==> src/rtl/mem_arbiter.sv <==
`default_nettype none
// ============================================================================
// Module      : mem_arbiter
// Description : Round-robin arbiter that shares one single-port memory bus
//               between the instruction-fetch (IF) and load-store (LS) ports.
// Revision    : 1.0 - initial release
// ============================================================================
module mem_arbiter #(
    parameter int DATA_WIDTH     = 32,
    parameter int TIMEOUT_CYCLES = 255
) (
    input  logic                  clk_i,
    input  logic                  rst_ni,
    input  logic                  if_req_i,
    input  logic [DATA_WIDTH-1:0] if_addr_i,
    output logic                  if_gnt_o,
    output logic                  if_rvalid_o,
    output logic [DATA_WIDTH-1:0] if_rdata_o,
    input  logic                  ls_req_i,
    input  logic                  ls_we_i,
    input  logic [DATA_WIDTH-1:0] ls_addr_i,
    input  logic [DATA_WIDTH-1:0] ls_wdata_i,
    output logic                  ls_gnt_o,
    output logic                  ls_rvalid_o,
    output logic [DATA_WIDTH-1:0] ls_rdata_o,
    output logic                  err_o,
    output logic                  mem_req_o,
    output logic                  mem_we_o,
    output logic [DATA_WIDTH-1:0] mem_addr_o,
    output logic [DATA_WIDTH-1:0] mem_wdata_o,
    input  logic                  mem_ack_i,
    input  logic [DATA_WIDTH-1:0] mem_rdata_i
);

    localparam logic [15:0] c_TMO_LAST = 16'(TIMEOUT_CYCLES - 1);

    typedef enum logic [1:0] {
        S_IDLE    = 2'd0,
        S_BUSY_IF = 2'd1,
        S_BUSY_LS = 2'd2
    } state_t;

    state_t                r_state;
    logic                  r_last_ls;
    logic [15:0]           r_cnt;
    logic                  r_if_rvalid;
    logic                  r_ls_rvalid;
    logic                  r_err;
    logic [DATA_WIDTH-1:0] r_if_rdata;
    logic [DATA_WIDTH-1:0] r_ls_rdata;
    logic                  r_mem_req;
    logic                  r_mem_we;
    logic [DATA_WIDTH-1:0] r_mem_addr;
    logic [DATA_WIDTH-1:0] r_mem_wdata;

    logic                  w_idle;
    logic                  w_if_gnt;
    logic                  w_ls_gnt;

    // On a tie the requester that did not own the previous transfer wins.
    assign w_idle   = (r_state == S_IDLE);
    assign w_if_gnt = w_idle && if_req_i && (!ls_req_i || r_last_ls);
    assign w_ls_gnt = w_idle && ls_req_i && (!if_req_i || !r_last_ls);

    assign if_gnt_o    = w_if_gnt;
    assign ls_gnt_o    = w_ls_gnt;
    assign if_rvalid_o = r_if_rvalid;
    assign ls_rvalid_o = r_ls_rvalid;
    assign if_rdata_o  = r_if_rdata;
    assign ls_rdata_o  = r_ls_rdata;
    assign err_o       = r_err;
    assign mem_req_o   = r_mem_req;
    assign mem_we_o    = r_mem_we;
    assign mem_addr_o  = r_mem_addr;
    assign mem_wdata_o = r_mem_wdata;

    always_ff @(posedge clk_i or negedge rst_ni) begin
        if (!rst_ni) begin
            r_state     <= S_IDLE;
            r_last_ls   <= 1'b0;
            r_cnt       <= '0;
            r_if_rvalid <= 1'b0;
            r_ls_rvalid <= 1'b0;
            r_err       <= 1'b0;
            r_if_rdata  <= '0;
            r_ls_rdata  <= '0;
            r_mem_req   <= 1'b0;
            r_mem_we    <= 1'b0;
            r_mem_addr  <= '0;
            r_mem_wdata <= '0;
        end else begin
            r_if_rvalid <= 1'b0;
            r_ls_rvalid <= 1'b0;
            r_err       <= 1'b0;
            case (r_state)
                S_IDLE: begin
                    if (w_if_gnt) begin
                        r_mem_req   <= 1'b1;
                        r_mem_we    <= 1'b0;
                        r_mem_addr  <= if_addr_i;
                        r_mem_wdata <= '0;
                        r_last_ls   <= 1'b0;
                        r_cnt       <= '0;
                        r_state     <= S_BUSY_IF;
                    end else if (w_ls_gnt) begin
                        r_mem_req   <= 1'b1;
                        r_mem_we    <= ls_we_i;
                        r_mem_addr  <= ls_addr_i;
                        r_mem_wdata <= ls_wdata_i;
                        r_last_ls   <= 1'b1;
                        r_cnt       <= '0;
                        r_state     <= S_BUSY_LS;
                    end
                end
                S_BUSY_IF, S_BUSY_LS: begin
                    // An ack on the final allowed cycle still completes normally.
                    if (mem_ack_i) begin
                        r_mem_req <= 1'b0;
                        r_mem_we  <= 1'b0;
                        r_state   <= S_IDLE;
                        if (r_state == S_BUSY_IF) begin
                            r_if_rvalid <= 1'b1;
                            r_if_rdata  <= mem_rdata_i;
                        end else begin
                            r_ls_rvalid <= 1'b1;
                            r_ls_rdata  <= r_mem_we ? '0 : mem_rdata_i;
                        end
                    end else if (r_cnt == c_TMO_LAST) begin
                        r_mem_req <= 1'b0;
                        r_err     <= 1'b1;
                        r_state   <= S_IDLE;
                        if (r_state == S_BUSY_IF) begin
                            r_if_rvalid <= 1'b1;
                            r_if_rdata  <= '0;
                        end else begin
                            r_ls_rvalid <= 1'b1;
                            r_ls_rdata  <= '0;
                        end
                    end else begin
                        r_cnt <= r_cnt + 16'd1;
                    end
                end
                default: r_state <= S_IDLE;
            endcase
        end
    end

endmodule
`default_nettype wire

==> config.mk <==
export PLATFORM = ihp-sg13g2
export DESIGN_NAME = mem_arbiter
export DESIGN_NICKNAME = d
export VERILOG_FILES = /design/src/rtl/mem_arbiter.sv
export SDC_FILE = /design/constraint.sdc
export NUM_CORES = 1
export LEC_CHECK = 0
export ABC_AREA = 1
export BUFFER_PORTS_ARGS = -buffer_cell sg13g2_buf_2
export CAP_MARGIN = 20
export CELL_PAD_IN_SITES_DETAIL_PLACEMENT = 0
export CELL_PAD_IN_SITES_GLOBAL_PLACEMENT = 2
export CORE_MARGIN = 25
export CORE_UTILIZATION = 32
export DETAILED_ROUTE_END_ITERATION = 8
export PLACE_DENSITY = 0.93
export SLEW_MARGIN = 10
export SYNTH_ARGS = -nofsm -noshare
export SYNTH_HDL_FRONTEND = slang
export SYNTH_SLANG_ARGS = --single-unit
==> constraint.sdc <==
create_clock -name clk_i -period 1.55 [get_ports clk_i]
set_clock_uncertainty 0.1 [all_clocks]
set_input_delay 0.155 -clock clk_i [delete_from_list [all_inputs] [get_ports clk_i]]
set_output_delay 0.155 -clock clk_i [all_outputs]
set_load 0.01 [all_outputs]
## Yosys cells after proc, flatten, opt, wreduce, memory -nomap -nowiden

Index checks and enable logic that the tools add are counted.

- Flip-flop bits (word level): 152
- Bits in latches: 0
- RAM bits: 0
- ROM bits: 0
- Input bits: 134
- Output and inout bits: 135
- Word-level logic and storage cells: 87
- Memories: 0

- $add $sub $neg: 1
- $mul: 0
- Div/mod/pow operators: 0
- Order comparisons: 0
- Equal/unequal tests: 8
- Shift-type cells: 0
- Mux-type cells: 44
- Bitwise operators: 1
- Reductions and logical operators: 21

Operator list:

| cell | number |
|---|---|
| two-way mux 32 bit | 13 |
| two-way mux 16 bit | 4 |
| case mux 16 bit (2 select lines) | 1 |
| two-way mux 1 bit | 19 |
| adder 16 x 1 -> 16 bit, second input constant | 1 |
| == test 16 x 8 -> 1 bit, second input constant | 1 |
| AND reduction 3 bit | 4 |
| two-way mux 2 bit | 4 |
| inequality test 2 bit, second input constant | 3 |
| inequality test 3 bit, second input constant | 2 |
| nonzero test 2 bit | 3 |
| logical AND 1 bit | 4 |
| case mux 1 bit (2 select lines) | 2 |
| case mux 2 bit (2 select lines) | 1 |
| AND reduction 2 bit | 2 |
| AND reduction 4 bit | 1 |
| logical NOT 1 bit | 3 |
| == test 2 x 1 -> 1 bit, second input constant | 1 |
| == test 2 bit, second input constant | 1 |
| logical NOT 2 bit | 1 |
| logical OR 1 bit | 2 |
| OR reduction 2 bit | 1 |
| NOT 1 bit | 1 |

## Logic depth before layout (Yosys ltp)

Gate-level depths: netlist of run 1.

- Word-level depth: 6
- Mapped depth: 11
- Gate-level depth less buffers: 10

## Worst setup path after synthesis of run 1

Ideal clock, no wire load.

- Path kind: register -> register
- From: register r_cnt[4]
- To: register r_if_rdata[11] (netlist: if_rdata_o[11])
- Library setup time: 122 ps
- Data arrival time: 1090 ps
- Required time: 1328 ps
- Path slack: 238 ps
- Stages on the path, launching flop included: 11
- Path buffers: 2
- Clock period less this slack: 1312 ps
- Cell sequence: dfrbpq_1 > nand2_1 > nor2_2 > nor2b_1 > nand2_1 > nand2_1 > inv_1 > nor2b_1 > buf_4 > buf_4 > mux2_1

- Cells in the longest elaborated chain, start to end: 3

Ends and longest elaborated chain:

| element | line | text |
|---|---|---|
| start, declared | 45 | `logic [15:0] r_cnt;` |
| start signal, assigned | 140 | `r_cnt <= r_cnt + 16'd1;` |
| == test 16 x 8 -> 1 bit | 128 | `end else if (r_cnt == c_TMO_LAST) begin` |
| nonzero test 2 bit (no line) | - |  |
| AND reduction 3 bit (no line) | - |  |
| end signal, assigned | 123 | `r_if_rdata <= mem_rdata_i;` |
| end, declared | 49 | `logic [DATA_WIDTH-1:0] r_if_rdata;` |

No other way between the ends.
A chain may end at the register's enable or synchronous reset.

## Final worst setup path of run 1

- From: register r_cnt[9]
- To: register r_ls_rdata[9] (netlist: ls_rdata_o[9])

- Cells in the longest elaborated chain, start to end: 3

Ends and longest elaborated chain:

| element | line | text |
|---|---|---|
| == test 16 x 8 -> 1 bit | 128 |  |
| nonzero test 2 bit (no line) | - |  |
| AND reduction 3 bit (no line) | - |  |
| end signal, assigned | 126 | `r_ls_rdata <= r_mem_we ? '0 : mem_rdata_i;` |
| end, declared | 50 | `logic [DATA_WIDTH-1:0] r_ls_rdata;` |

No other way between the ends.

==> results.cfg, run 1 <==
[run_status]
status = complete, but fails checks
violations = fanout limit

[floorplan]
die_w_microns = 246
initial_utilization = 0.327
rows = 51
io_pins = 269
core_area_sq_um = 37800
dieHeight_microns = 246
tapCellCount = 0
dieArea_sq_um = 60700

[route]
drtIter0Drc = 301
metal2_length_mm = 18.0
dr.max_layer_used = Metal4
drc_errors = 0
wirelength_mm = 36.7
vias = 6910
wl_per_cell_microns = 29.0
drt_pass1_iterations = 4
dr_wl_metal3_mm = 17.8
postRouteAntennaNets = 0
vias_per_cell = 5.46
wl_metal4_microns = 883

[cts]
ctsRootBufferMaster = buf_8
cts_buffers = 49
numClockSinks = 152
clk_transition_reported_paths_ps = 30
clock_latency_ps = 370
cts-root-to-sink-buffers = 3
cts_tree = done
cts_max_level = 5

[global_route]
grt_pass1_wl_mm = 54.3
grt_use_total = 0.0786
grt_pass1_vias = 7383
grt-ovfl-total = 0
antenna_found_initial = 0
grt_max_degree = 17

[timing]
post-route-period-util = 0.923
max_slew_margin = 0.901
setup_tns_ps = 0
grt_setup_unrepaired = true
worst_pin_slew_ps = 249
fin_crit_ps = 1430
drv_fanout = 1
max_freq_mhz = 699
fin_hold_ws_ps = 48.4
slew_violations = 0
hold_viol_final = 0
fin_ws_ps = 119
setup_viol = 0

[yosys]
synth_compound_area_frac = 0.128
synthXorXnorAreaFrac = 0
ys_types = 23
synth_comb_area_leader = simple AND/OR/NAND/NOR gates
avgSynthCellArea_sq_um = 16.5
synthCells = 746
syn_area_sq_um = 12300
ys_top_cells_by_count = 160 x inv_1, 152 x dfrbpq_1, 121 x o21ai_1, 109 x nand2_1, 42 x nand3_1
synth-main-ff-cell = dfrbpq_1
synth_top_area_frac = 0.603
muxShareOfSynthArea = 0.0338
synth_nets = 880
synth_simple_gate_area_frac = 0.133
yosysWarnings = 1
yosysTopAreaCell = dfrbpq_1
synth_most_common_cell = inv_1
netlist_top_cells_area = dfrbpq_1 60%, o21ai_1 8.9%, inv_1 7.1%
synth-seq-cells = 152
seq_area_frac_synth = 0.603

[critical_path]
crit-reg2reg-capture = ls_rdata_o[9]
reg2regPathDepth = 11
r2r_slack_ps = 120
critPathCaptureType = register
critPathLaunchType = register
path_max_fanout = 8
worstSetupPathType = reg2reg
required_ps = 1690
arrival_ps = 1570
r2r_start = r_cnt[9]

[placed_design]
portBuffers = 268
post-place-ws_ps = 50.3
gp_congestion = 0.604
post-dp-hpwl_mm = 27.6
dp_cells = 1075
place_area_sq_um = 15300

[final_layout]
drive_gt1_frac = 0.287
area.growth.synth_to_final_pct = 54.4
design_area_sq_um = 19100
nets = 1394
n_antenna_cell = 0
stdcell_count = 1266

[power]
p_per_area_nw_per_um2 = 913
ir_drop_uv = 17700
p_leak_nw = 1340

[job]
cap_violations = 0

[worst_hold_path]
min_path_type = in2async
## kinds of logic (layout without fill, tap and decap cells)
logic type             after synthesis  count (layout)
AND/OR/NAND/NOR                    198             198
flip-flops                         152             152
buffers and inverters              205             725
AO/OA/AOI/OAI                      168             168
multiplexers                        23              23
## how the worst max path moves through the flow
| stage | from | end | slack (ps) |
|---|---|---|---|
| 2_1_floorplan | r_cnt[4] | if_rdata_o[11] | 240 |
| 3_3_place_gp | r_cnt[9] | if_rdata_o[16] | 70 |
| 3_5_place_dp | r_cnt[9] | if_rdata_o[2] | 50 |
| 4_1_cts | r_state[0] | ls_gnt_o | 30 |
| 5_1_grt | r_cnt[9] | ls_rdata_o[14] | -20 |
| 6_report | r_cnt[9] | ls_rdata_o[9] | 120 |
## metal layers
metal,vias to the layer above,track usage
Metal1,3555,-
Metal2,3240,0.181
Metal3,115,0.137
Metal4,0,0.000988
Metal5,-,0
## state kept, by name, summed over array words and instances (netlist names)
signal,flops
if_rdata_o,32
ls_rdata_o,32
mem_addr_o,32
mem_wdata_o,32
r_cnt,16
r_state,2
err_o,1
if_rvalid_o,1
ls_rvalid_o,1
mem_req_o,1
mem_we_o,1
r_last_ls,1
## critical path, stage by stage (launching register included)
cell      delay (ps)
dfrbpq_1         200
inv_2             60
nand4_1          100
nor3_1           110
nand2_1          110
nand2_2           50
inv_1             60
nor2b_2          150
buf_8            130
buf_4            110
nand3_1           70
o21ai_1           60
## where the power goes
| group | switching, mW | internal (mW) | total (mW) |
|---|---|---|---|
| clock network | 1.40 | 3.07 | 4.47 |
| registers | 0.576 | 7.60 | 8.18 |
| logic | 2.64 | 2.11 | 4.75 |
| total | 4.61 | 12.8 | 17.4 |
## cell type report
type                    instances  area, sq um
fillers                      2099        18700
flip-flops and latches        152         7450
repair buffers                505         5510
multi-input cells             389         3650
clock buffers                  49         1500
inverters                     163          907
clock inverters                 8         43.5
## metrics by stage
step | power [mW] | utilization
6_report | 17.4 | 0.505
3_3_place_gp | 12.6 | 0.405
5_1_grt | 18.3 | 0.505
3_5_place_dp | 12.7 | 0.405
2_1_floorplan | 10.2 | -
4_1_cts | 17.4 | 0.503
## repair_timing
action,in CTS,in global routing
hold endpoints to repair,130,0
pin swaps,0,1
setup buffers,0,2
hold buffers,132,0
setup endpoints to repair,2,61
gates resized for setup,3,17
## cells in the final DEF, fill, tap and decap left out, types with 23 or more instances in the layout
cell / netlist / final
nand2_1: 109 / 107
buf_8: 1 / 39
inv_1: 160 / 164
buf_2: 6 / 285
nand3_1: 42 / 42
buf_1: 30 / 78
o21ai_1: 121 / 121
a22oi_1: 32 / 32
dlygate4sd3_1: 0 / 132
mux2_1: 23 / 23
dfrbpq_1: 152 / 152
(Power assumes the default switching activity.)
==> run 2: changes to the inputs <==
Settings changed: CTS_BUF_LIST from default to sg13g2_buf_4.
==> results.cfg, run 2 (same netlist as run 1, synthesis figures left out) <==
[route]
dr_wl_metal3_mm = 17.8
vias = 6910
postRouteAntennaNets = 0
wirelength_mm = 36.4
metal2_length_mm = 17.9
drc_errors = 0
drtIter0Drc = 309
wl_metal4_microns = 702
drt_pass1_iterations = 4
vias_per_cell = 5.46
dr.max_layer_used = Metal4
wl_per_cell_microns = 28.7

[final_layout]
n_antenna_cell = 0
layout_common_cells = 285 x buf_2, 165 x inv_1, 150 x dfrbpq_1, 132 x dlygate4sd3_1, 121 x o21ai_1
stdcell_count = 1266
final_common_cell = buf_2
final_util = 0.484
n_fill_cell = 2162
nets = 1394
drive_gt1_frac = 0.289
design_area_sq_um = 18300
area.growth.synth_to_final_pct = 48.1

[timing]
worst_pin_slew_ps = 252
hold_viol_final = 0
fin_ws_ps = 94.8
max_freq_mhz = 687
drv_fanout = 1
post-route-period-util = 0.939
slew_violations = 0
setup_viol = 0
fin_crit_ps = 1460
max_slew_margin = 0.900

[power]
p_seq_frac = 0.540
swShare = 0.280
ir_drop_uv = 16700
share_comb_of_total_power = 0.314
p_clk_frac = 0.146
switchingPower_mw = 4.24
p_per_area_nw_per_um2 = 827
p_leak_nw = 1360
internal-power_mw = 10.9

[critical_path]
reg2regPathDepth = 10
crit-reg2reg-capture = if_rdata_o[19]
arrival_ps = 1630
path_max_fanout = 8
worstSetupPathType = reg2reg
critPathLaunchType = register
r2r_slack_ps = 90
required_ps = 1720
r2r_start = r_cnt[8]
critPathCaptureType = register

[run_status]
violations = fanout limit
status = complete, but fails checks

[placed_design]
post-place-ws_ps = 50.3
dp_cells = 1075
post-dp-hpwl_mm = 27.6
place_area_sq_um = 15300
portBuffers = 268
gp_congestion = 0.604

[floorplan]
rows = 51
io_pins = 269
dieHeight_microns = 246
tapCellCount = 0
core_area_sq_um = 37800
initial_utilization = 0.327
die_w_microns = 246
dieArea_sq_um = 60700

[cts]
clock_latency_ps = 400
cts-root-to-sink-buffers = 3
cts_max_level = 5
ctsRootBufferMaster = buf_4
clk_transition_reported_paths_ps = 40
cts_buffers = 49
cts_tree = done
numClockSinks = 152

[worst_hold_path]
min_path_type = in2async

[job]
cap_violations = 0

[global_route]
antenna_found_initial = 0
grt_use_total = 0.0779
grt_pass1_vias = 7372
grt-ovfl-total = 0
grt_max_degree = 17
grt_pass1_wl_mm = 53.8
run 2: cell types whose count changed in the layout (fill, tap and decap cells not counted), moves of 2 or more:
cell | before | now
dfrbpq_2 | 0 | 2
buf_8 | 39 | 7
buf_4 | 4 | 53
dfrbpq_1 | 152 | 150
buf_16 | 16 | 0
run 2: worst max-delay path by stage:
| stage | slack, ps | depth (start not counted) | endpoint | start |
|---|---|---|---|---|
| 3_5_place_dp | 50 | 10 | if_rdata_o[2] | r_cnt[9] |
| 5_1_grt | -4 | 10 | ls_rdata_o[5] | r_cnt[0] |
| 2_1_floorplan | 240 | 10 | if_rdata_o[11] | r_cnt[4] |
| 6_report | 90 | 10 | if_rdata_o[19] | r_cnt[8] |
| 3_3_place_gp | 70 | 10 | if_rdata_o[16] | r_cnt[9] |
| 4_1_cts | 9 | 5 | if_gnt_o | r_state[0] |
run 2: timing repair:
| action | CTS | global route |
|---|---|---|
| gates resized for setup | 4 | 19 |
| setup buffers | 0 | 2 |
| hold endpoints to repair | 130 | 0 |
| endpoints found under the setup margin | 2 | 65 |
| pin swaps | 0 | 3 |
| hold buffers | 132 | 0 |
run 2: layout make-up:
class | instances | area [sq um] | area share
multi-input combinational | 389 | 3660 | 0.200
inverter | 163 | 902 | 0.0493
sequential | 152 | 7450 | 0.407
clock buffer | 49 | 711 | 0.0389
clock inverter | 8 | 43.5 | 0.00238
timing repair buffer | 505 | 5520 | 0.302
run 2: power groups by stage:
stage	Clock [mW]	Combinational, mW	Sequential, mW
floorplan	0	1.84	8.39
global placement	0	4.46	8.18
detailed placement	0	4.50	8.20
CTS	2.25	4.71	8.16
global route	2.46	5.25	8.29
finish	2.20	4.75	8.16
run 2: layer usage:
metal   vias up  track usage
Metal1     3556            -
Metal2     3243        0.181
Metal3      111        0.134
Metal4        0     0.000635
Metal5        -            0
run 2: metrics by stage:
step / hold WS, ps / total power [mW] / TNS [ps]
after floorplan: 152 / 10.2 / 0
after CTS: 20.7 / 15.1 / 0
after global placement: 176 / 12.6 / 0
after detailed placement: 177 / 12.7 / 0
final: 22.5 / 15.1 / 0
after global routing: 3.09 / 16.0 / -3.92
run 2: worst max-delay path, cell delays in order (launching register included):
cell and delay (ps):
dfrbpq_1 190, inv_1 60, nand4_1 110, nor3_1 130, nand2_1 110, nand2_2 50, inv_1 50, nor2b_1 120
buf_8 120, buf_4 120, mux2_1 170
==> run 3: changes to the inputs <==
Settings changed: CORE_UTILIZATION 32 to 29, PLACE_DENSITY 0.93 to 0.9.
Clock period 1.55 ns to 1.31 ns, I/O delays scaled along.
==> results.cfg, run 3 (same netlist as run 1, synthesis figures left out) <==
[timing]
grt_setup_unrepaired = true
slew_violations = 0
setup_viol = 3
max_freq_mhz = 746
fin_hold_ws_ps = 22.6
max_slew_margin = 0.903
worst_pin_slew_ps = 243
post-route-period-util = 1.02
fin_crit_ps = 1340
setup_tns_ps = -52.2
fin_ws_ps = -29.6
hold_viol_final = 0
drv_fanout = 1

[power]
swShare = 0.276
p_seq_frac = 0.524
p_clk_frac = 0.141
share_comb_of_total_power = 0.336
switchingPower_mw = 5.09
p_per_area_nw_per_um2 = 953
p_total_mw = 18.4
internal-power_mw = 13.3
ir_drop_uv = 27100
p_leak_nw = 1580

[final_layout]
final_common_cell = buf_2
drive_gt1_frac = 0.318
stdcell_count = 1332
area.growth.synth_to_final_pct = 56.4
nets = 1460
multi_input_area_sq_um = 3730
n_antenna_cell = 0
final_util = 0.461
n_fill_cell = 2436
seq_area_sq_um = 7460
layout_common_cells = 301 x buf_2, 162 x inv_1, 147 x dfrbpq_1, 133 x dlygate4sd3_1, 121 x o21ai_1

[global_route]
grt_max_degree = 17
grt_pass1_wl_mm = 55.6
grt_pass1_vias = 7492
grt_use_total = 0.0752
grt-ovfl-total = 0
antenna_found_initial = 0

[floorplan]
io_pins = 269
rows = 54
die_w_microns = 256
core_area_sq_um = 41900
initial_utilization = 0.294
tapCellCount = 0
dieHeight_microns = 256
dieArea_sq_um = 65700

[cts]
clk_transition_reported_paths_ps = 40
cts_max_level = 5
clock_latency_ps = 390
cts_tree = done
cts-root-to-sink-buffers = 3
cts_buffers = 49
numClockSinks = 152
ctsRootBufferMaster = buf_4

[route]
drtIter0Drc = 308
drc_errors = 0
wirelength_mm = 37.9
wl_per_cell_microns = 28.5
vias = 7103
postRouteAntennaNets = 0
vias_per_cell = 5.33
drt_pass1_iterations = 4

[critical_path]
arrival_ps = 1500
worstSetupPathType = reg2reg
critPathLaunchType = register
required_ps = 1470
path_max_fanout = 6
critPathCaptureType = register

[job]
cap_violations = 0

[placed_design]
post-dp-hpwl_mm = 27.8
dp_cells = 1114
gp_congestion = 0.598
portBuffers = 268

[worst_hold_path]
min_path_type = in2reg

[run_status]
status = complete, but fails checks
violations = fanout limit, setup timing
[run 3: layout make-up]
| cell class | count | share of cell area |
|---|---|---|
| sequential | 152 | 0.386 |
| multi-input combinational | 389 | 0.193 |
| clock inverter | 8 | 0.00225 |
| timing repair buffer | 571 | 0.335 |
| clock buffer | 49 | 0.0368 |
| inverter | 163 | 0.0470 |
[run 3: routing by layer]
metal	vias to the layer above	track usage	wire length, microns
Metal1	3691	-	-
Metal2	3258	0.177	18900
Metal3	154	0.127	17900
Metal4	0	0.00285	1030
Metal5	-	0	0
[run 3: critical path, stage by stage (launching register included)]
cell and delay [ps]:
dfrbpq_1 180, inv_2 30, nand4_1 120, nor3_2 110, nand2_2 80, nand2_2 50
inv_2 30, nor2b_2 100, buf_8 120, buf_1 80, buf_2 80, nand3_1 80
o21ai_1 50
[run 3: power by group through the flow]
stage                     sequential [mW]  combinational, mW  clock, mW
after floorplan                      9.93               2.19          0
after global placement               9.66               5.46          0
after detailed placement             9.68               5.52          0
after CTS                            9.64               5.94       2.64
after global routing                 9.79               6.80       2.86
final                                9.64               6.18       2.59
[run 3: worst paths after layout]
check | from | to | slack [ps] | cells after the start
setup reg to reg | r_cnt[9] | ls_rdata_o[29] | -30 | 12
hold reg to reg | r_cnt[7] | r_cnt[7] | 200 | 2
min in group asynchronous | rst_ni | mem_wdata_o[25] | 240 | 2
max in group asynchronous | rst_ni | if_rdata_o[31] | 340 | 5
setup / recovery | r_cnt[9] | ls_rdata_o[29] | -30 | 12
hold / removal | ls_req_i | r_state[1] | 20 | 6
[run 3: metrics by stage]
| stage | area, sq um | setup WS [ps] |
|---|---|---|
| 3_5_place_dp | 15800 | -195 |
| 2_1_floorplan | 12400 | 41.4 |
| 3_3_place_gp | 15800 | -22.6 |
| 4_1_cts | 19000 | -33.4 |
| 5_1_grt | 19300 | -112 |
| 6_report | 19300 | -29.6 |
[run 3: what timing repair did]
action	4_1_cts	5_1_grt
pin swaps	5	20
gates resized for setup	36	39
endpoints found under the hold margin	135	0
setup buffers	17	18
setup endpoints to repair	62	95
gates cloned	0	0
hold buffers	133	0
